Note: the PDK is modified. The flow below ran on IHP SG13G2 with a modified .lib file, in which the cells' delays, pin capacitances and power were randomly rescaled. The results are therefore not those of the original IHP SG13G2. The other PDK files (.lef, .gds, wire RC) are unchanged.

<file path="src/rtl/ps2_pkg.sv">
// rtl/ps2_pkg.sv - PS/2 receiver shared types, scan-code constants and parity helper
package ps2_pkg;

    typedef enum logic [1:0] {
        IDLE   = 2'd0,
        DATA   = 2'd1,
        PARITY = 2'd2,
        STOP   = 2'd3
    } ps2_state_t;

    localparam logic [7:0] PS2_EXT_PREFIX   = 8'hE0;
    localparam logic [7:0] PS2_BREAK_PREFIX = 8'hF0;

    localparam logic [7:0] PS2_KEY_LEFT  = 8'h6B;
    localparam logic [7:0] PS2_KEY_RIGHT = 8'h74;
    localparam logic [7:0] PS2_KEY_UP    = 8'h75;
    localparam logic [7:0] PS2_KEY_DOWN  = 8'h72;

    // PS/2 uses odd parity across the data byte plus the parity bit
    function automatic logic odd_parity_ok(input logic [7:0] data, input logic par);
        return ^{data, par};
    endfunction

endpackage

</file>
<file path="src/rtl/ps2_sync_filter.sv">
// rtl/ps2_sync_filter.sv - two-flop synchronizers plus ps2_clk glitch filter and falling-edge pulse
module ps2_sync_filter #(
    parameter int FILTER_LEN = 4
) (
    input  logic clk,
    input  logic rst,
    input  logic ps2_clk,
    input  logic ps2_data,
    output logic clk_fall,
    output logic data_sync
);

    localparam int FW = $clog2(FILTER_LEN + 1);

    logic          clk_meta;
    logic          clk_sync;
    logic          data_meta;
    logic          clk_filt;
    logic [FW-1:0] run_cnt;

    // Lines idle high, so synchronizers and filter come out of reset at 1 to avoid a fake edge.
    always_ff @(posedge clk or negedge rst) begin
        if (!rst) begin
            clk_meta  <= 1'b1;
            clk_sync  <= 1'b1;
            data_meta <= 1'b1;
            data_sync <= 1'b1;
            clk_filt  <= 1'b1;
            run_cnt   <= '0;
            clk_fall  <= 1'b0;
        end else begin
            clk_meta  <= ps2_clk;
            clk_sync  <= clk_meta;
            data_meta <= ps2_data;
            data_sync <= data_meta;
            clk_fall  <= 1'b0;
            if (clk_sync != clk_filt) begin
                if (run_cnt == FW'(FILTER_LEN - 1)) begin
                    clk_filt <= clk_sync;
                    run_cnt  <= '0;
                    clk_fall <= clk_filt;
                end else begin
                    run_cnt <= run_cnt + 1'b1;
                end
            end else begin
                run_cnt <= '0;
            end
        end
    end

endmodule

</file>
<file path="src/rtl/ps2_key_receiver.sv">
// rtl/ps2_key_receiver.sv - PS/2 keyboard frame receiver with E0/F0 prefix decode; parity check under PS2_PARITY_CHECK_EN
module ps2_key_receiver
    import ps2_pkg::*;
#(
    parameter int TIMEOUT_CYC = 200000,
    parameter int FILTER_LEN  = 4
) (
    input  logic       clk,
    input  logic       rst,
    input  logic       ps2_clk,
    input  logic       ps2_data,
    output logic [7:0] keyboardCode,
    output logic       ps2_ready,
    output logic       key_break,
    output logic       key_ext,
    output logic       frame_err
);

    localparam int TW = $clog2(TIMEOUT_CYC + 1);

    ps2_state_t    state;
    ps2_state_t    state_nxt;
    logic          sample;
    logic          bit_in;
    logic [2:0]    bit_cnt;
    logic [7:0]    shift_q;
    logic [TW-1:0] idle_cnt;
    logic          ext_flag;
    logic          brk_flag;
    logic          timeout_hit;
    logic          parity_ok;
    logic          frame_good;
    logic          frame_bad;

    ps2_sync_filter #(.FILTER_LEN(FILTER_LEN)) u_sync_filter (
        .clk       (clk),
        .rst       (rst),
        .ps2_clk   (ps2_clk),
        .ps2_data  (ps2_data),
        .clk_fall  (sample),
        .data_sync (bit_in)
    );

`ifdef PS2_PARITY_CHECK_EN
    logic par_q;

    always_ff @(posedge clk or negedge rst) begin
        if (!rst) begin
            par_q <= 1'b0;
        end else if (sample && state == PARITY) begin
            par_q <= bit_in;
        end
    end

    assign parity_ok = odd_parity_ok(shift_q, par_q);
`else
    assign parity_ok = 1'b1;
`endif

    assign timeout_hit = (state != IDLE) && !sample && (idle_cnt == TW'(TIMEOUT_CYC - 1));

    always_ff @(posedge clk or negedge rst) begin
        if (!rst) begin
            state <= IDLE;
        end else begin
            state <= state_nxt;
        end
    end

    always_comb begin
        state_nxt  = state;
        frame_good = 1'b0;
        frame_bad  = 1'b0;
        if (timeout_hit) begin
            state_nxt = IDLE;
            frame_bad = 1'b1;
        end else if (sample) begin
            case (state)
                IDLE: begin
                    if (!bit_in) state_nxt = DATA;
                    else         frame_bad = 1'b1;
                end
                DATA: begin
                    if (bit_cnt == 3'd7) state_nxt = PARITY;
                end
                PARITY: state_nxt = STOP;
                STOP: begin
                    state_nxt = IDLE;
                    if (bit_in && parity_ok) frame_good = 1'b1;
                    else                     frame_bad  = 1'b1;
                end
                default: state_nxt = IDLE;
            endcase
        end
    end

    always_ff @(posedge clk or negedge rst) begin
        if (!rst) begin
            bit_cnt      <= 3'd0;
            shift_q      <= 8'h00;
            idle_cnt     <= '0;
            ext_flag     <= 1'b0;
            brk_flag     <= 1'b0;
            keyboardCode <= 8'h00;
            ps2_ready    <= 1'b0;
            key_break    <= 1'b0;
            key_ext      <= 1'b0;
            frame_err    <= 1'b0;
        end else begin
            ps2_ready <= 1'b0;
            frame_err <= frame_bad;

            if (state == IDLE || sample) idle_cnt <= '0;
            else                         idle_cnt <= idle_cnt + 1'b1;

            if (sample && state == IDLE) bit_cnt <= 3'd0;
            if (sample && state == DATA) begin
                shift_q <= {bit_in, shift_q[7:1]};
                bit_cnt <= bit_cnt + 3'd1;
            end

            if (timeout_hit) begin
                ext_flag <= 1'b0;
                brk_flag <= 1'b0;
            end

            // Prefix bytes only arm flags; the next real code consumes them.
            if (frame_good) begin
                if (shift_q == PS2_EXT_PREFIX) begin
                    ext_flag <= 1'b1;
                end else if (shift_q == PS2_BREAK_PREFIX) begin
                    brk_flag <= 1'b1;
                end else begin
                    keyboardCode <= shift_q;
                    key_break    <= brk_flag;
                    key_ext      <= ext_flag;
                    ps2_ready    <= 1'b1;
                    ext_flag     <= 1'b0;
                    brk_flag     <= 1'b0;
                end
            end
        end
    end

endmodule

</file>
<file path="config.mk">
export PLATFORM = ihp-sg13g2
export DESIGN_NAME = ps2_key_receiver
export DESIGN_NICKNAME = d
export VERILOG_FILES = /design/src/rtl/ps2_pkg.sv /design/src/rtl/ps2_sync_filter.sv /design/src/rtl/ps2_key_receiver.sv
export SDC_FILE = /design/constraint.sdc
export NUM_CORES = 1
export LEC_CHECK = 0
export BUFFER_PORTS_ARGS = -buffer_cell sg13g2_buf_2
export CAP_MARGIN = 0
export CORE_ASPECT_RATIO = 1.2
export CORE_MARGIN = 20
export CORE_UTILIZATION = 60
export CTS_BUF_LIST = sg13g2_buf_16
export DETAILED_ROUTE_END_ITERATION = 10
export GPL_ROUTABILITY_DRIVEN = 0
export GPL_TIMING_DRIVEN = 0
export LIB_FILES = /design/modified/sg13g2_stdcell_typ_1p20V_25C.lib
export PLACE_DENSITY = 0.93
export SYNTH_ARGS = -nofsm -noshare
export SYNTH_HDL_FRONTEND = slang
export SYNTH_SLANG_ARGS = --single-unit
</file>
<file path="constraint.sdc">
create_clock -name clk -period 2.6 [get_ports clk]
set_clock_uncertainty 0.05 [all_clocks]
set_input_delay 0.52 -clock clk [delete_from_list [all_inputs] [get_ports clk]]
set_output_delay 0.52 -clock clk [all_outputs]
set_load 0.01 [all_outputs]
</file>
<file path="ihp-sg13g2_excerpts/config.mk">
# Excerpt of ihp-sg13g2/config.mk
# The design's config.mk overrides what is set with ?=.
export DONT_USE_CELLS += \
sg13g2_lgcp_1 \
sg13g2_sighold \
sg13g2_slgcp_1 \
sg13g2_dfrbp_2
export CORE_MARGIN ?= 17.5
export PLACE_DENSITY ?= 0.65
export MIN_ROUTING_LAYER    ?= Metal2
export MAX_ROUTING_LAYER    ?= Metal5
</file>
<file path="ihp-sg13g2_excerpts/tech.lef">
# Excerpt of ihp-sg13g2/lef/sg13g2_tech.lef
LAYER Metal1
  TYPE ROUTING ;
  DIRECTION HORIZONTAL ;
  PITCH 0.42 ;
  WIDTH 0.16 ;
END Metal1
LAYER Metal2
  TYPE ROUTING ;
  DIRECTION VERTICAL ;
  PITCH 0.48 ;
  WIDTH 0.20 ;
END Metal2
LAYER Metal3
  TYPE ROUTING ;
  DIRECTION HORIZONTAL ;
  PITCH 0.42 ;
  WIDTH 0.20 ;
END Metal3
LAYER Metal4
  TYPE ROUTING ;
  DIRECTION VERTICAL ;
  PITCH 0.48 ;
  WIDTH 0.20 ;
END Metal4
LAYER Metal5
  TYPE ROUTING ;
  DIRECTION HORIZONTAL ;
  PITCH 0.42 ;
  WIDTH 0.20 ;
END Metal5
# Excerpt of ihp-sg13g2/lef/sg13g2_stdcell.lef
SITE CoreSite
  CLASS CORE ;
  SIZE 0.48 BY 3.78 ;
END CoreSite
</file>
<file path="ihp-sg13g2_excerpts/setRC.tcl">
# Excerpt of ihp-sg13g2/setRC.tcl
# kohm/um and pF/um, for estimates until the routed wires are extracted.
set_layer_rc -layer Metal2 -resistance 2.53519E-03 -capacitance 1.69121E-04
set_layer_rc -layer Metal3 -resistance 1.54329E-03 -capacitance 1.82832E-04
set_layer_rc -layer Metal4 -resistance 6.31424E-04 -capacitance 1.66454E-04
set_layer_rc -layer Metal5 -resistance 6.84051E-04 -capacitance 8.57431E-05
set_wire_rc -signal -resistance 2.07259E-03 -capacitance 1.73072E-04
set_wire_rc -clock -resistance 2.48603E-03 -capacitance 1.44812E-04
</file>
<file path="ihp-sg13g2_excerpts/modified/cells.lib">
/* modified .lib: these are not the original PDK's values */
/* Excerpt of the modified library that the flow read. Cells: for some kinds of gate, the type with
   the most total area after synthesis of the first run. Some cells of the worst setup path after
   layout of the first run are included. Delay tables are given for some arcs of that path, cut to
   the rows and columns near its slews and loads. Of an arc's conditions, only those that set its
   delay on the path are kept. Further tables are examples, with their first few index points only.
   Other cells, attributes and tables are omitted. */
/* /design/modified/sg13g2_stdcell_typ_1p20V_25C.lib (modified) */
library (sg13g2_stdcell_typ_1p20V_25C) {
  delay_model : table_lookup;
  capacitive_load_unit (1,pf);
  leakage_power_unit : "1pW";
  time_unit : "1ns";
  voltage_unit : "1V";
  nom_voltage : 1.2;
  power_lut_template (POWER_7x7ds1) {
    variable_1 : input_transition_time;
    variable_2 : total_output_net_capacitance;
  }
  lu_table_template (TIMING_DELAY_7x7ds1) {
    variable_1 : input_net_transition;
    variable_2 : total_output_net_capacitance;
  }
  power_lut_template (passive_POWER_7x1ds1) {
    variable_1 : input_transition_time;
  }
  cell (sg13g2_a22oi_1) {
    area : 10.8486;
    cell_leakage_power : 111.092;
    pin (Y) {
      direction : "output";
      function : "!((A1*A2)+(B1*B2))";
      timing () {
        related_pin : "A1";
        timing_sense : negative_unate;
        timing_type : combinational;
        cell_rise (TIMING_DELAY_7x7ds1) {
          index_1 ("0.0186, 0.0966");
          index_2 ("0.001, 0.0234, 0.039");
          values ( \
            "0.0886835, 0.304302, 0.452215", \
            "0.134526, 0.358924, 0.507449" \
          );
        }
      }
    }
    pin (A1) {
      direction : "input";
      capacitance : 0.00232771;
    }
    pin (A2) {
      direction : "input";
      capacitance : 0.00232177;
    }
    pin (B1) {
      direction : "input";
      capacitance : 0.0022784;
    }
    pin (B2) {
      direction : "input";
      capacitance : 0.00226154;
    }
  }
  cell (sg13g2_and2_1) {
    area : 9.072;
    cell_leakage_power : 145.867;
    pin (X) {
      direction : "output";
      function : "(A*B)";
      timing () {
        related_pin : "A";
        timing_sense : positive_unate;
        timing_type : combinational;
        cell_rise (TIMING_DELAY_7x7ds1) {
          index_1 ("0.0186, 0.0966");
          index_2 ("0.001, 0.0234");
          values ( \
            "0.125965, 0.256656", \
            "0.187126, 0.319665" \
          );
        }
      }
    }
    pin (A) {
      direction : "input";
      capacitance : 0.00172894;
    }
    pin (B) {
      direction : "input";
      capacitance : 0.00172456;
    }
  }
  cell (sg13g2_buf_1) {
    area : 7.2576;
    pin (X) {
      direction : "output";
      function : "A";
      timing () {
        related_pin : "A";
        timing_sense : positive_unate;
        timing_type : combinational;
        cell_rise (TIMING_DELAY_7x7ds1) {
          index_1 ("0.0186, 0.0966");
          index_2 ("0.0234, 0.039");
          values ( \
            "0.141837, 0.195436", \
            "0.18355, 0.237236" \
          );
        }
      }
    }
    pin (A) {
      direction : "input";
      capacitance : 0.00167491;
    }
  }
  cell (sg13g2_buf_4) {
    area : 14.5152;
    cell_leakage_power : 219.28;
    pin (X) {
      direction : "output";
      function : "A";
    }
    pin (A) {
      direction : "input";
      capacitance : 0.00273959;
    }
  }
  cell (sg13g2_dfrbpq_1) {
    area : 48.9888;
    cell_leakage_power : 428.833;
    pin (Q) {
      direction : "output";
      function : "IQ";
      timing () {
        related_pin : "CLK";
        timing_sense : non_unate;
        timing_type : rising_edge;
        cell_rise (TIMING_DELAY_7x7ds1) {
          index_1 ("0.0186, 0.0966");
          index_2 ("0.001, 0.0234");
          values ( \
            "0.165691, 0.234849", \
            "0.205516, 0.275284" \
          );
        }
      }
    }
    pin (CLK) {
      direction : "input";
      capacitance : 0.00182799;
      internal_power () {
        rise_power (passive_POWER_7x1ds1) {
          index_1 ("0.0186, 0.0966, 0.174");
          values ( \
            "0.00850604, 0.00820859, 0.00822891" \
          );
        }
      }
    }
    pin (D) {
      direction : "input";
      capacitance : 0.000936949;
    }
    pin (RESET_B) {
      direction : "input";
      capacitance : 0.0033572;
    }
    ff (IQ,IQN) {
      clear : "RESET_B'";
      clocked_on : "CLK";
      next_state : "D";
    }
  }
  cell (sg13g2_inv_1) {
    area : 5.4432;
    cell_leakage_power : 44.1022;
    pin (Y) {
      direction : "output";
      function : "!(A)";
      timing () {
        related_pin : "A";
        timing_sense : negative_unate;
        timing_type : combinational;
        cell_rise (TIMING_DELAY_7x7ds1) {
          index_1 ("0.0186, 0.0966, 0.174");
          index_2 ("0.001, 0.0234");
          values ( \
            "0.0388673, 0.160455", \
            "0.0752851, 0.240746", \
            "0.0934781, 0.304347" \
          );
        }
      }
    }
    pin (A) {
      direction : "input";
      capacitance : 0.00220794;
    }
  }
  cell (sg13g2_mux2_1) {
    area : 18.144;
    cell_leakage_power : 147.803;
    pin (X) {
      direction : "output";
      function : "(!S*A0)+(S*A1)";
      timing () {
        related_pin : "S";
        timing_sense : negative_unate;
        timing_type : combinational;
        when : "(A0 * !A1)";
        cell_rise (TIMING_DELAY_7x7ds1) {
          index_1 ("0.0966, 0.174");
          index_2 ("0.001, 0.0234");
          values ( \
            "0.190545, 0.279308", \
            "0.217053, 0.305783" \
          );
        }
      }
      internal_power () {
        related_pin : "S";
        rise_power (POWER_7x7ds1) {
          index_1 ("0.0186, 0.0966, 0.174");
          index_2 ("0.001, 0.0234, 0.039");
          values ( \
            "0.00807833, 0.00841706, 0.00844153", \
            "0.00799703, 0.00831859, 0.00837057", \
            "0.00796926, 0.00822781, 0.00828263" \
          );
        }
      }
    }
    pin (A0) {
      direction : "input";
      capacitance : 0.00266933;
    }
    pin (A1) {
      direction : "input";
      capacitance : 0.00276923;
    }
    pin (S) {
      direction : "input";
      capacitance : 0.0048483;
    }
  }
  cell (sg13g2_nand2_1) {
    area : 7.2576;
    cell_leakage_power : 60.1217;
    pin (Y) {
      direction : "output";
      function : "!(A*B)";
    }
    pin (A) {
      direction : "input";
      capacitance : 0.00242418;
    }
    pin (B) {
      direction : "input";
      capacitance : 0.00250162;
    }
  }
  cell (sg13g2_nand2b_1) {
    area : 9.072;
    pin (Y) {
      direction : "output";
      function : "!(!A_N*B)";
      timing () {
        related_pin : "B";
        timing_sense : negative_unate;
        timing_type : combinational;
        cell_fall (TIMING_DELAY_7x7ds1) {
          index_1 ("0.3294, 0.6408, 1.263");
          index_2 ("0.001, 0.0234");
          values ( \
            "0.13067, 0.34718", \
            "0.165236, 0.457669", \
            "0.214185, 0.621894" \
          );
        }
      }
    }
    pin (A_N) {
      direction : "input";
      capacitance : 0.00188343;
    }
    pin (B) {
      direction : "input";
      capacitance : 0.00254131;
    }
  }
  cell (sg13g2_nor2_1) {
    area : 7.2576;
    cell_leakage_power : 47.2664;
    pin (Y) {
      direction : "output";
      function : "!(A+B)";
      internal_power () {
        related_pin : "B";
        rise_power (POWER_7x7ds1) {
          index_1 ("0.0186, 0.0966, 0.174");
          index_2 ("0.001, 0.0234");
          values ( \
            "0.00188939, 0.00224278", \
            "0.00181883, 0.00202853", \
            "0.00194916, 0.00200982" \
          );
        }
      }
    }
    pin (A) {
      direction : "input";
      capacitance : 0.00288865;
    }
    pin (B) {
      direction : "input";
      capacitance : 0.00277311;
    }
  }
  cell (sg13g2_nor3_1) {
    area : 9.072;
    pin (Y) {
      direction : "output";
      function : "!(A+B+C)";
      timing () {
        related_pin : "C";
        timing_sense : negative_unate;
        timing_type : combinational;
        cell_rise (TIMING_DELAY_7x7ds1) {
          index_1 ("0.0186, 0.0966, 0.174");
          index_2 ("0.001, 0.0234");
          values ( \
            "0.0643149, 0.299407", \
            "0.0935158, 0.333824", \
            "0.112785, 0.369307" \
          );
        }
      }
    }
    pin (A) {
      direction : "input";
      capacitance : 0.00286043;
    }
    pin (B) {
      direction : "input";
      capacitance : 0.00287115;
    }
    pin (C) {
      direction : "input";
      capacitance : 0.00275382;
    }
  }
  cell (sg13g2_o21ai_1) {
    area : 9.072;
    cell_leakage_power : 150.702;
    pin (Y) {
      direction : "output";
      function : "!((A1+A2)*B1)";
      timing () {
        related_pin : "A1";
        timing_sense : negative_unate;
        timing_type : combinational;
        cell_rise (TIMING_DELAY_7x7ds1) {
          index_1 ("0.0186, 0.0966");
          index_2 ("0.001, 0.0234");
          values ( \
            "0.106946, 0.357803", \
            "0.152557, 0.409651" \
          );
        }
      }
    }
    pin (A1) {
      direction : "input";
      capacitance : 0.00229265;
    }
    pin (A2) {
      direction : "input";
      capacitance : 0.00227161;
    }
    pin (B1) {
      direction : "input";
      capacitance : 0.00218255;
    }
  }
  cell (sg13g2_or2_1) {
    area : 9.072;
    cell_leakage_power : 142.47;
    pin (X) {
      direction : "output";
      function : "(A+B)";
      timing () {
        related_pin : "A";
        timing_sense : positive_unate;
        timing_type : combinational;
        cell_rise (TIMING_DELAY_7x7ds1) {
          index_1 ("0.0186, 0.0966, 0.174");
          index_2 ("0.001, 0.0234, 0.039");
          values ( \
            "0.0789134, 0.171277, 0.232084", \
            "0.130943, 0.224039, 0.28492", \
            "0.164496, 0.25881, 0.319633" \
          );
        }
      }
    }
    pin (A) {
      direction : "input";
      capacitance : 0.0021725;
    }
    pin (B) {
      direction : "input";
      capacitance : 0.00202147;
    }
  }
  cell (sg13g2_xnor2_1) {
    area : 14.5152;
    cell_leakage_power : 130.494;
    pin (Y) {
      direction : "output";
      function : "!(A^B)";
      timing () {
        related_pin : "A";
        timing_sense : non_unate;
        timing_type : combinational;
        cell_rise (TIMING_DELAY_7x7ds1) {
          index_1 ("0.0186, 0.0966, 0.174");
          index_2 ("0.001, 0.0234, 0.039");
          values ( \
            "0.0609236, 0.208785, 0.309509", \
            "0.0917703, 0.244813, 0.345944", \
            "0.110933, 0.275931, 0.377936" \
          );
        }
      }
    }
    pin (A) {
      direction : "input";
      capacitance : 0.00522826;
    }
    pin (B) {
      direction : "input";
      capacitance : 0.00473213;
    }
  }
}
</file>
# results with the modified .lib
-- After elaboration in Yosys (flattened, before gate mapping)
Cells that the tools add are included.
- input bits: 4
- register bits: 54
- word-level logic and storage cells: 78
- output and inout bits: 12
- muxes and demuxes: 31
- reductions and logical operators: 13
- bitwise logic cells: 2
- add/subtract/negate cells: 3
- equality and inequality tests: 11
- operator list (operator ; count):
    $mux 1 ; 20
    $add 18x1->18 const B ; 1
    $eq 18x18->1 const B ; 1
    $mux 18 ; 1
    $eq 8x8->1 const B ; 2
    $mux 3 ; 4
    $mux 2 ; 4
    $pmux 2 s4 ; 1
    $add 3x1->3 const B ; 2
    $ne 3x3->1 const B ; 2
    $reduce_and 3->1 ; 2
    $reduce_bool 2->1 ; 3
    $eq 2x2->1 const B ; 2
    $logic_and 1x1->1 ; 4
    $eq 3x2->1 const B ; 1
    $eq 3x3->1 const B ; 1
    $eq 2x1->1 const B ; 1
    $logic_not 2->1 ; 1
    $not 1->1 ; 2
    $pmux 1 s2 ; 1
    $reduce_and 2->1 ; 1
    $logic_not 1->1 ; 1
    $logic_or 1x1->1 ; 1
    $ne 1x1->1 ; 1

-- Depth between registers and ports, before layout
Gate-level depths: netlist of the first run.
- depth in word-level cells: 7
- mapped depth: 6
- gate-level depth less buffers: 4

-- By module
From an unflattened synthesis of the first run, not the netlist that was laid out.
- cells, all modules: 221
- area, all modules: 4370.7 µm²
- modules (own cells, without submodules) (module ; times used ; cells each ; seq. area each (µm²) ; area an instance (µm²)):
    ps2_key_receiver ; 1 ; 198 ; 2204.5 ; 3801.0
    ps2_sync_filter ; 1 ; 23 ; 440.9 ; 569.7

-- Least setup slack after synthesis of the first run
No wires, ideal clock.
- kind: reg-to-reg
- start point: register idle_cnt[0]
- end point: register idle_cnt[14]
- path buffers: 1
- stages on the path, launching flop included: 6
- setup slack: 1163 ps
- required time: 2418 ps
- library setup time: 132 ps
- arrival time: 1255 ps
- clock period less this slack: 1437 ps
- cell sequence: dfrbpq_1 -> nand4_1 -> buf_2 -> nor4_2 -> and3_1 -> mux2_1
- cells in the longest elaborated chain, start to end: 2
- ends and longest elaborated chain (item ; RTL line ; source):
    start, declared ; ps2_key_receiver.sv:27 ; logic [TW-1:0] idle_cnt;
    start signal, assigned ; ps2_key_receiver.sv:114 ; else idle_cnt <= idle_cnt + 1'b1;
    $add 18x1->18 ; ps2_key_receiver.sv:114 ;
    $mux 18 ; ps2_key_receiver.sv:113 ; if (state == IDLE || sample) idle_cnt <= '0;
No other way between the ends.
A chain may end at the register's enable or synchronous reset.

-- Worst setup path after layout of the first run
- start point: register state[0]
- end point: register key_break
- cells in the longest elaborated chain, start to end: 5
- elaborated cells on any way between the ends: 8
- those cells by class: eq/ne: 1; mux: 3; reduce/logical: 4
- ends and longest elaborated chain (item ; RTL line ; source):
    start, declared ; ps2_key_receiver.sv:21 ; ps2_state_t state;
    start signal, assigned ; ps2_key_receiver.sv:66 ; state <= state_nxt;
    $eq 2x2->1 / $reduce_bool 2->1 (equally long branches) ; ps2_key_receiver.sv:78, ps2_key_receiver.sv:60 ;
    $mux 1 / $logic_and 1x1->1 (equally long branches) ; ps2_key_receiver.sv:78, ps2_key_receiver.sv:60 ;
    $mux 1 / $logic_and 1x1->1 (equally long branches) ; ps2_key_receiver.sv:77, ps2_key_receiver.sv:60 ;
    $mux 1 (*) ; ps2_key_receiver.sv:74 ; if (timeout_hit) begin
    $reduce_and 3->1 (no line) (*) ; - ;
    end signal, assigned ; ps2_key_receiver.sv:135 ; key_break <= brk_flag;
    end, declared ; ps2_key_receiver.sv:14 ; output logic key_break,
Mark *: on every way between the ends. The rest lies on a longest branch, timed or not.

-- The excerpt's cells in the synthesized netlist of the first run
- cells by type (library cell ; count ; total area (µm²)):
    dfrbpq_1 ; 54 ; 2645.4
    mux2_1 ; 18 ; 326.6
    nor2_1 ; 28 ; 203.2
    xnor2_1 ; 13 ; 188.7
    nand2_1 ; 15 ; 108.9
    o21ai_1 ; 11 ; 99.8
    inv_1 ; 17 ; 92.5
    nor3_1 ; 7 ; 63.5
    nand2b_1 ; 6 ; 54.4
    and2_1 ; 5 ; 45.4
    buf_4 ; 3 ; 43.5
    a22oi_1 ; 4 ; 43.4
    buf_1 ; 3 ; 21.8
    or2_1 ; 2 ; 18.1
    other types (14) ; 35 ; 420.9
    all cells ; 221 ; 4376.2

-- Cell delays on the worst setup path of the routed design of the first run
With extracted wires. A load is pins plus wire; the timer also models wire resistance, so a delay can differ from the table's value at that load.
- kind: reg-to-reg
- launch clock arrival: 0.1854 ns
- arc by arc (library cell ; pins ; transitions ; input wire delay (ns) ; input transition (ns) ; fanout ; load capacitance (pF) ; cell delay (ns)):
    dfrbpq_1 ; CLK -> Q ; rise -> rise ; 0.0000 ; 0.0260 ; 1 ; 0.0035 ; 0.1772
    buf_4 ; A -> X ; rise -> rise ; 0.0000 ; 0.0277 ; 2 ; 0.0072 ; 0.0993
    buf_1 ; A -> X ; rise -> rise ; 0.0000 ; 0.0310 ; 8 ; 0.0323 ; 0.1788
    nand2_1 ; A -> Y ; rise -> fall ; 0.0004 ; 0.1687 ; 3 ; 0.0094 ; 0.1603
    nor3_1 ; C -> Y ; fall -> rise ; 0.0001 ; 0.1219 ; 5 ; 0.0228 ; 0.3387
    nand2b_1 ; B -> Y ; rise -> fall ; 0.0005 ; 0.3673 ; 2 ; 0.0097 ; 0.2229
    buf_4 ; A -> X ; fall -> fall ; 0.0001 ; 0.1514 ; 3 ; 0.0171 ; 0.1584
    buf_1 ; A -> X ; fall -> fall ; 0.0002 ; 0.0398 ; 8 ; 0.0426 ; 0.1965
    mux2_1 ; S -> X ; fall -> rise ; 0.0009 ; 0.1680 ; 1 ; 0.0031 ; 0.2232
- arrival time: 1.9431 ns
- required time: 2.6086 ns
- setup slack: 0.6655 ns

# results with the modified .lib
==> results of run 1 <==
==> per-layer routing <==
| layer | vias to the layer above | global-route usage (%) |
|---|---|---|
| Metal1 | 875 | - |
| Metal2 | 744 | 17.68 |
| Metal3 | 44 | 7.965 |
| Metal4 | 0 | 0.1226 |
| Metal5 | - | 0 |
==> cells by family after synthesis <==
kind of cell	after synthesis	share of synthesized area, %
AOI/OAI and AO/OA	19	4.267
xor gates and xnor gates	15	4.975
buffers and inverters	25	4.022
DFF	54	60.45
muxes	18	7.463
and+or+nand+nor	90	18.82
==> sequential cells by signal (all words and copies together), names as in the netlist, 2 cells and up <==
register	flops
keyboardCode	8
u_sync_filter.run_cnt	3
idle_cnt	18
bit_cnt	3
state	2
shift_q	8
==> power groups by stage <==
stage	Sequential [mW]	Combinational, mW	Clock [mW]
5_1_grt	0.980	0.166	0.562
3_3_place_gp	0.975	0.122	0
4_1_cts	0.972	0.145	0.535
3_5_place_dp	0.978	0.139	0
2_1_floorplan	0.969	0.0921	0
6_report	0.973	0.144	0.524
==> cell usage in the layout, fill, tap and decap left out <==
master / synthesis / layout
a21o_1: 2 / 2
a21oi_1: 2 / 2
a22oi_1: 4 / 4
and2_1: 5 / 5
and3_1: 2 / 2
and4_1: 2 / 2
buf_1: 3 / 18
buf_16: 0 / 9
buf_2: 2 / 17
buf_4: 3 / 3
dfrbpq_1: 54 / 54
inv_1: 17 / 19
mux2_1: 18 / 18
nand2_1: 15 / 15
nand2b_1: 6 / 6
nand3_1: 5 / 5
nand3b_1: 1 / 1
nand4_1: 6 / 6
nor2_1: 28 / 28
nor2b_1: 1 / 1
nor3_1: 7 / 7
nor4_1: 5 / 5
nor4_2: 3 / 3
o21ai_1: 11 / 11
or2_1: 2 / 2
or2_2: 1 / 1
or3_1: 1 / 1
xnor2_1: 13 / 13
xor2_1: 2 / 2
==> stage by stage <==
| step | setup slack (ns) | power, mW |
|---|---|---|
| floorplan | 1.163 | 1.061 |
| global placement | 1.040 | 1.097 |
| detailed placement | 0.7144 | 1.117 |
| CTS | 0.6918 | 1.653 |
| global route | 0.5021 | 1.707 |
| finish | 0.6655 | 1.641 |
==> layout make-up <==
type | count | area [um2]
repair buffers | 30 | 244.9
multi-input cells | 142 | 1555
inverters | 17 | 92.53
clock buffers | 9 | 408.2
plain buffers | 8 | 83.46
fillers | 279 | 2014
clock inverters | 2 | 10.89
flip-flops and latches | 54 | 2645
==> final timing paths <==
| check | slack [ns] | cells past startpoint | endpoint |
|---|---|---|---|
| max in group asynchronous | 1.30 | 4 | keyboardCode[5] |
| hold / removal | 0.15 | 0 | u_sync_filter.clk_sync |
| min in group asynchronous | 0.83 | 3 | ext_flag |
| setup / recovery | 0.67 | 8 | key_break |
| hold reg to reg | 0.15 | 0 | u_sync_filter.clk_sync |
| setup reg to reg | 0.67 | 8 | key_break |
==> metrics.txt, run 1 <==
Metal2 WL=3.698 mm; Setup crit start=state[0]; Inserted Clock Buffers=9; DR iter-0 viols=136; DRC violations left=0; #FFs+latches synth=54; Chip Height=133.6 um; Power Dens Cells=325.6 nW/um2; Mapped Nets=225; sequential area share after synthesis=60.45%; Post-Syn Area=4376 um2; Critical Path Start Type=flop; Hold Crit Start=u_sync_filter.clk_meta; Die X=118.0 um; Ports=16; post-route minimum period=1.935 ns; first-pass GRT wire length=10.56 mm; crit-path max FO=8; Nets=266; Worst R2R Start=state[0]; Starting Density=62.04%; hpwl dp=4.589 mm; clk buf depth=2; Int Power=1.339 mW; CP Buf/Inv Count=4; Post-CTS Resized=0; Port Buffer Count=15; placed cell area=4621 um2; router iterations before antenna repair=4; largest net degree at the start of global routing=9; Synth area leaders=dfrbpq_1 (60%), mux2_1 (7.5%), nor2_1 (4.6%); power share of the combinational group=8.8%; Metal3 wire len=2.471 mm; Worst-Margin Slew=0.3673 ns; wire length on Metal4=254 um; Yosys top cell area share=60.45%; Placed Cells=251; drt wl/cell=24.52 um; most common cell in the netlist=dfrbpq_1; drt total wl=6.424 mm; Leakage=119.8 nW; fraction of layout cells with a size suffix above 1=12.60%; Seq pwr share=59.3%; initial antenna violation count=0; fin crit share=74.40%; post-route ant nets=0; Max VDD drop=2.292 mV; relative slew slack=85.35%; crit path max-delay cell type=nor3_1; post-synthesis cell type count=28; via count=1,663; arrival time at the worst endpoint=1.94 ns; P&R area growth vs syn=15.17%; Worst Path Required=2.61 ns; Sw Ratio=18.38%; Final Hold Fails=0; synth warn=1; outcome=completed; RSZ-0062 raised after global routing=false; Sink Count=54; dominant synthesized flop cell=dfrbpq_1; ordered cell list for the critical path=buf_4 -> buf_1 -> nand2_1 -> nor3_1 -> nand2b_1 -> buf_4 -> buf_1 -> mux2_1; global route overflow=0; maximum level of the CTS H-tree=3; die footprint=15,750 um2; cell taking the most area after synthesis=dfrbpq_1; final core occ=71.45%; root buf cell=buf_16; final std cell area, no fill=5040 um2; Top delay family on crit path=simple AND/OR/NAND/NOR gates; Mapped Avg Cell Area=19.80 um2; Reg clk slew, reported paths=0.03 ns; CP peak stage delay=0.34 ns; Switch Pwr=0.3016 mW; # Taps=0; Setup Fix Bufs, Post-CTS=0; fin cells=262; Final setup violation count=0; Max Freq=0.5169 GHz; Clk pwr share=32.0%; core area=7054 um2; average vias per placed instance=6.347; row count=24; Worst-Skew Late Latency=0.19 ns; total track usage=6.101%; hold_buf cts=0; ANT cells=0; Cells after Synth=221; synth cell count leaders=dfrbpq_1 (54), nor2_1 (28), mux2_1 (18), inv_1 (17), nand2_1 (15); WHS=0.1542 ns; CTS tree=done; Crit Path Category=flop to flop; Top Metal Used=Metal4; Max-Cap Viols=0; Hold Crit Class=flop to flop; TNS Setup=0 ns; max-fanout violation count=0; Final Slew Violations=0; number of global-route vias before repair=1,666; Setup crit end kind=flop
Power figures use the tool's default switching activity.
==> run 2: changes to the inputs <==
--- a/config.mk
+++ b/config.mk
@@ -9,13 +9,13 @@
 export CAP_MARGIN = 0
 export CORE_ASPECT_RATIO = 1.2
 export CORE_MARGIN = 20
-export CORE_UTILIZATION = 60
+export CORE_UTILIZATION = 59
 export CTS_BUF_LIST = sg13g2_buf_16
 export DETAILED_ROUTE_END_ITERATION = 10
 export GPL_ROUTABILITY_DRIVEN = 0
 export GPL_TIMING_DRIVEN = 0
 export LIB_FILES = /design/modified/sg13g2_stdcell_typ_1p20V_25C.lib
-export PLACE_DENSITY = 0.93
+export PLACE_DENSITY = 0.91
 export SYNTH_ARGS = -nofsm -noshare
 export SYNTH_HDL_FRONTEND = slang
 export SYNTH_SLANG_ARGS = --single-unit
==> constraint.sdc (replaced) <==
create_clock -name clk -period 1.9 [get_ports clk]
set_clock_uncertainty 0.05 [all_clocks]
set_input_delay 0.38 -clock clk [delete_from_list [all_inputs] [get_ports clk]]
set_output_delay 0.38 -clock clk [all_outputs]
set_load 0.01 [all_outputs]
# results with the modified .lib
==> run 2 against run 1 <==
Net effect: routed wire length down 2.7%; die area up 1.2%; design area up 0.72%; critical endpoint is now idle_cnt[14]; final cell count up 1.1%; setup slack worse by 0.57 ns; clock power up 36%; clock-buffer cell count unchanged; via count up 2.2%; power up 36%; critical path depth down 2; global-route usage down 0.45 points; sequential share of layout area down 0.38 points.
==> metrics.txt, run 2 (synthesized netlist as in run 1, its figures left out) <==
Sink Count=54 (unchanged); max-fanout violation count=0 (unchanged); crit-path max FO=8 (unchanged); TNS Setup=0 ns (unchanged); Worst Path Required=1.91 ns (-0.70 ns); Worst-Skew Late Latency=0.19 ns (about the same); DP Worst Slack=0.02758 ns (-0.6868 ns); Hold Crit Start=u_sync_filter.data_meta; Max VDD drop=3.484 mV (+52%); Seq pwr share=59.6% (+0.3 points); hold_buf cts=0 (unchanged); CP peak stage delay=0.33 ns (about the same); hpwl dp=4.509 mm (-1.7%); Top Registers=idle_cnt x18, keyboardCode x8, shift_q x8; number of global-route vias before repair=1,653 (-0.78%); drt total wl=6.251 mm (-2.7%); average vias per placed instance=6.411 (+1.0%); ordered cell list for the critical path=nand4_1 -> buf_2 -> buf_1 -> nor4_2 -> and3_1 -> mux2_1; # Taps=0 (unchanged); Clk pwr share=31.9% (about the same); DR iter-0 viols=140 (+2.9%); number of flip-flops in the largest register=18 (unchanged); core area=7098 um2 (+0.62%); post-route ant nets=0 (unchanged); Sw Ratio=17.99% (-0.39 points); placed cell area=4621 um2 (unchanged); RSZ-0062 raised after global routing=false; Metal2 WL=3.406 mm (-7.9%); R2R Setup Slk=0.10 ns (-0.57 ns); WHS Path Cells=0 (unchanged); Power Dens Cells=440.2 nW/um2 (+35%); final core occ=71.52% (+0.073 points); crit path max-delay cell type=and3_1; first-pass GRT wire length=9.979 mm (-5.5%); ANT cells=0 (unchanged); largest net degree at the start of global routing=9 (unchanged); Die X=118.6 um (+0.56%); Port Buffer Count=15 (unchanged); drt wl/cell=23.59 um (-3.8%); Max Freq=0.5556 GHz (+7.5%); outcome=completed; Switch Pwr=0.4020 mW (+33%); clk buf depth=2 (unchanged); final std cell area, no fill=5077 um2 (+0.72%); Setup crit end kind=flop; total track usage=5.654% (-0.45 points); Starting Density=61.66% (-0.38 points); Hold Crit Class=flop to flop; row count=24 (unchanged); via count=1,699 (+2.2%); initial antenna violation count=0 (unchanged); die footprint=15,940 um2 (+1.2%); Critical Path Start Type=flop; Chip Height=134.3 um (+0.59%); fin crit share=94.73% (+20 points); arrival time at the worst endpoint=1.81 ns (-0.13 ns); maximum level of the CTS H-tree=3 (unchanged); Nets=269 (+1.1%); Max-Cap Viols=0 (unchanged); Final Hold Fails=0 (unchanged); Int Power=1.833 mW (+37%); R2R depth=6 (-2); wire length on Metal4=301 um (+19%); Top reg by flops=idle_cnt; most frequent cells in the layout=dfrbpq_1 (54), nor2_1 (27), buf_1 (21); Worst-Margin Slew=0.4031 ns (+0.03581 ns); Inserted Clock Buffers=9 (unchanged); most common cell after layout, fill and taps aside=dfrbpq_1; CP Buf/Inv Count=2 (-2); CTS tree=done; fillers=276 (-1.1%); global route overflow=0 (unchanged); Worst R2R Start=idle_cnt[0]; Worst R2R End=idle_cnt[14]; root buf cell=buf_16; power share of the combinational group=8.6% (-0.2 points); Final setup violation count=0 (unchanged); Leakage=120.4 nW (+0.51%); relative slew slack=83.92% (-1.4 points); P&R area growth vs syn=16.00%; Ports=16 (unchanged); post-route minimum period=1.800 ns (-0.1346 ns); WHS Endpoint=u_sync_filter.data_sync; Crit Path Category=flop to flop; Metal3 wire len=2.543 mm (+2.9%); Top delay family on crit path=simple AND/OR/NAND/NOR gates; router iterations before antenna repair=4 (unchanged); DRC violations left=0 (unchanged); Reg clk slew, reported paths=0.03 ns (about the same); fraction of layout cells with a size suffix above 1=13.58% (+0.99 points); Final Slew Violations=0 (unchanged); Top Metal Used=Metal4; Crit path depth=6 (-2); fin worst setup slack=0.1001 ns (-0.5654 ns)
[run 2: per-stage QoR]
step	power [mW]	std cells	hold slack [ns]
after detailed placement	1.530	251	0.1486
after global placement	1.501	236	0.1434
after CTS	2.249	262	0.1562
final	2.235	265	0.1583
after floorplan	1.452	221	0.1432
after global routing	2.314	265	0.1602
[run 2: what timing repair did]
item                       4_1_cts  5_1_grt
setup buffers                    0        3
gates resized for setup          0        3
setup endpoints to repair        0        9
[run 2: worst max path at each step]
stage	startpoint	slack, ns	endpoint
6_report	idle_cnt[0]	0.10	idle_cnt[14]
4_1_cts	state[0]	0.02	keyboardCode[3]
5_1_grt	idle_cnt[0]	0.005	idle_cnt[14]
2_1_floorplan	idle_cnt[0]	0.46	idle_cnt[14]
3_5_place_dp	state[0]	0.03	keyboardCode[5]
3_3_place_gp	idle_cnt[0]	0.32	idle_cnt[14]
[run 2: power groups by stage]
stage                     Clock (mW)  Combinational [mW]  Sequential, mW
final                          0.712               0.191            1.33
after global routing           0.754               0.220            1.34
after CTS                      0.725               0.192            1.33
after detailed placement           0               0.188            1.34
after global placement             0               0.167            1.33
after floorplan                    0               0.126            1.33
[run 2: worst reg2reg max path, stage delays in order, from the launching register on]
cell and delay, ns:
dfrbpq_1 0.24, nand4_1 0.21, buf_2 0.16, buf_1 0.20, nor4_2 0.25, and3_1 0.33, mux2_1 0.23
[run 2: layer usage]
metal	vias to the layer above	GRT usage, %
Metal5	-	0
Metal1	877	-
Metal2	772	15.61
Metal4	0	0
Metal3	50	8.046
[run 2: cell type report]
cell class              count  area, um2  share of cell area (%)
plain buffers               8      83.46                   1.644
clock buffers               9      408.2                   8.041
clock inverters             2      10.89                  0.2144
inverters                  17      92.53                   1.823
multi-input cells         142       1569                   30.92
flip-flops and latches     54       2645                   52.11
repair buffers             33      266.7                   5.254
==> run 3: changes to the inputs <==
--- a/config.mk
+++ b/config.mk
@@ -5,7 +5,7 @@
 export SDC_FILE = /design/constraint.sdc
 export NUM_CORES = 1
 export LEC_CHECK = 0
-export BUFFER_PORTS_ARGS = -buffer_cell sg13g2_buf_2
+export BUFFER_PORTS_ARGS = -buffer_cell sg13g2_buf_4
 export CAP_MARGIN = 0
 export CORE_ASPECT_RATIO = 1.2
 export CORE_MARGIN = 20
@@ -16,6 +16,7 @@
 export GPL_TIMING_DRIVEN = 0
 export LIB_FILES = /design/modified/sg13g2_stdcell_typ_1p20V_25C.lib
 export PLACE_DENSITY = 0.91
+export RECOVER_POWER = 25
 export SYNTH_ARGS = -nofsm -noshare
 export SYNTH_HDL_FRONTEND = slang
 export SYNTH_SLANG_ARGS = --single-unit
# results with the modified .lib
==> run 3 against run 2 <==
Net effect: non-clock buffer count is 1 higher; largest power group unchanged; final cell count is 0.38% higher; hold slack got worse by 0.0061 ns; combinational power is essentially flat; first-iteration DRC count is 41% lower; critical path depth rose by 2; fmax decreased by 0.76%; routed wire length is 4.1% higher; via count is 5.5% lower.
==> metrics.txt, run 3 (synthesized netlist as in run 1, its figures left out) <==
number of flip-flops in the largest register=18 (unchanged); die footprint=15,940 um2 (unchanged); DRC violations left=0 (unchanged); max-fanout violation count=0 (unchanged); Max-Cap Viols=0 (unchanged); post-route minimum period=1.814 ns (+0.01369 ns); most frequent cells in the layout=dfrbpq_1 (54), nor2_1 (28), buf_1 (25); Inserted Clock Buffers=9 (unchanged); Max VDD drop=3.123 mV (-10%); drt wl/cell=24.46 um (+3.7%); Starting Density=61.66% (unchanged); Crit Path Category=flop to flop; Critical Path Start Type=flop; global route overflow=0 (unchanged); maximum level of the CTS H-tree=3 (unchanged); Sink Count=54 (unchanged); Reg clk slew, reported paths=0.03 ns (about the same); Worst-Skew Late Latency=0.19 ns (about the same); Final Hold Fails=0 (unchanged); core area=7098 um2 (unchanged); drt total wl=6.507 mm (+4.1%); Hold Crit Class=flop to flop; Max Freq=0.5514 GHz (-0.76%); Die X=118.6 um (unchanged); Top reg by flops=idle_cnt; root buf cell=buf_16; clk buf depth=2 (unchanged); arrival time at the worst endpoint=1.79 ns (-0.02 ns); Metal2 WL=3.965 mm (+16%); fraction of layout cells with a size suffix above 1=9.774% (-3.8 points); via count=1,605 (-5.5%); relative slew slack=84.54% (+0.62 points); busiest layer in global routing=Metal2; Metal2 Use GR=17.74% (+2.1 points); Nets=270 (+0.37%); fin crit share=95.45% (+0.72 points); Chip Height=134.3 um (unchanged); CTS tree=done; average vias per placed instance=6.034 (-5.9%); R2R Setup Slk=0.09 ns (about the same); ANT cells=0 (unchanged); Port Buffer Count=15 (unchanged); largest net degree at the start of global routing=9 (unchanged); initial antenna violation count=0 (unchanged); Top Registers=idle_cnt x18, keyboardCode x8, shift_q x8; Ports=16 (unchanged); Power Dens Cells=437.3 nW/um2 (-0.67%); router iterations before antenna repair=4 (unchanged); wire length on Metal4=153 um (-49%); Worst Path Required=1.87 ns (-0.04 ns); # Taps=0 (unchanged); outcome=completed; post-route ant nets=0 (unchanged); fin cells=266 (+0.38%); Leakage=117.1 nW (-2.8%); total track usage=5.986% (+0.33 points); Placed Cells=251 (unchanged); grt Metal3 use=7.618% (-0.43 points); P&R area growth vs syn=17.45%; DR iter-0 viols=82 (-41%); crit-path max FO=8 (unchanged); Final setup violation count=0 (unchanged); Setup crit end kind=flop; row count=24 (unchanged); total power draw=2.248 mW (+0.58%); first-pass GRT wire length=10.49 mm (+5.1%); Metal4 usage=0% (unchanged); Metal3 wire len=2.388 mm (-6.1%); Worst-Margin Slew=0.3877 ns (-0.01545 ns); hpwl dp=4.481 mm (-0.62%); most common cell after layout, fill and taps aside=dfrbpq_1; Final Slew Violations=0 (unchanged); hold_buf cts=0 (unchanged); number of global-route vias before repair=1,641 (-0.73%)
==> run 3: path summary, 6_finish.rpt <==
kind | cells past startpoint | from | endpoint
max | 8 | state[0] | keyboardCode[7]
max in group asynchronous | 4 | rst | u_sync_filter.data_sync
min reg2reg | 0 | u_sync_filter.clk_meta | u_sync_filter.clk_sync
min in group asynchronous | 2 | rst | idle_cnt[3]
max reg2reg | 8 | state[0] | keyboardCode[7]
min | 0 | u_sync_filter.clk_meta | u_sync_filter.clk_sync
==> run 3: layout make-up <==
cell class	instances	area, um2
Clock buffer	9	408.2
Clock inverter	2	10.89
Multi-Input combinational cell	142	1566
Timing Repair Buffer	34	333.9
Fill cell	286	1958
Sequential cell	54	2645
Inverter	17	92.53
Buffer	8	83.46
==> run 3: repair_timing <==
action | in CTS | in global routing
resized for setup | 1 | 1
endpoints found under the setup margin | 7 | 7
pin swaps | 0 | 1
setup buffers | 0 | 4
endpoints found under the hold margin | 0 | 0
==> run 3: critical path, stage by stage (launching register included) <==
cell	delay [ns]
dfrbpq_1	0.20
buf_4	0.12
buf_1	0.18
nand2_2	0.14
nor3_2	0.21
nand2b_1	0.20
buf_4	0.15
buf_1	0.20
a22oi_1	0.21
==> run 3: per-stage QoR <==
step	util, %	cell area [um2]	TNS (ns)	hold slack, ns	setup WS, ns
detailed placement	66.26	4703	0	0.1459	0.03531
CTS	72.26	5129	0	0.1539	0.07078
floorplan	-	4376	0	0.1432	0.4632
global placement	64.72	4594	0	0.1438	0.3227
global route	72.42	5140	-0.001804	0.1614	-0.001804
finish	72.42	5140	0	0.1522	0.08640
==> run 3: report_power, final <==
group          total [mW]  internal, mW  switching [mW]
sequential           1.33          1.28          0.0492
combinational       0.194        0.0674           0.126
clock               0.721         0.482           0.239
==> run 3: routing by layer <==
metal / vias up / part of all wire (%)
Metal5: - / 0
Metal4: 0 / 2.4
Metal3: 21 / 37
Metal2: 707 / 61
Metal1: 877 / -
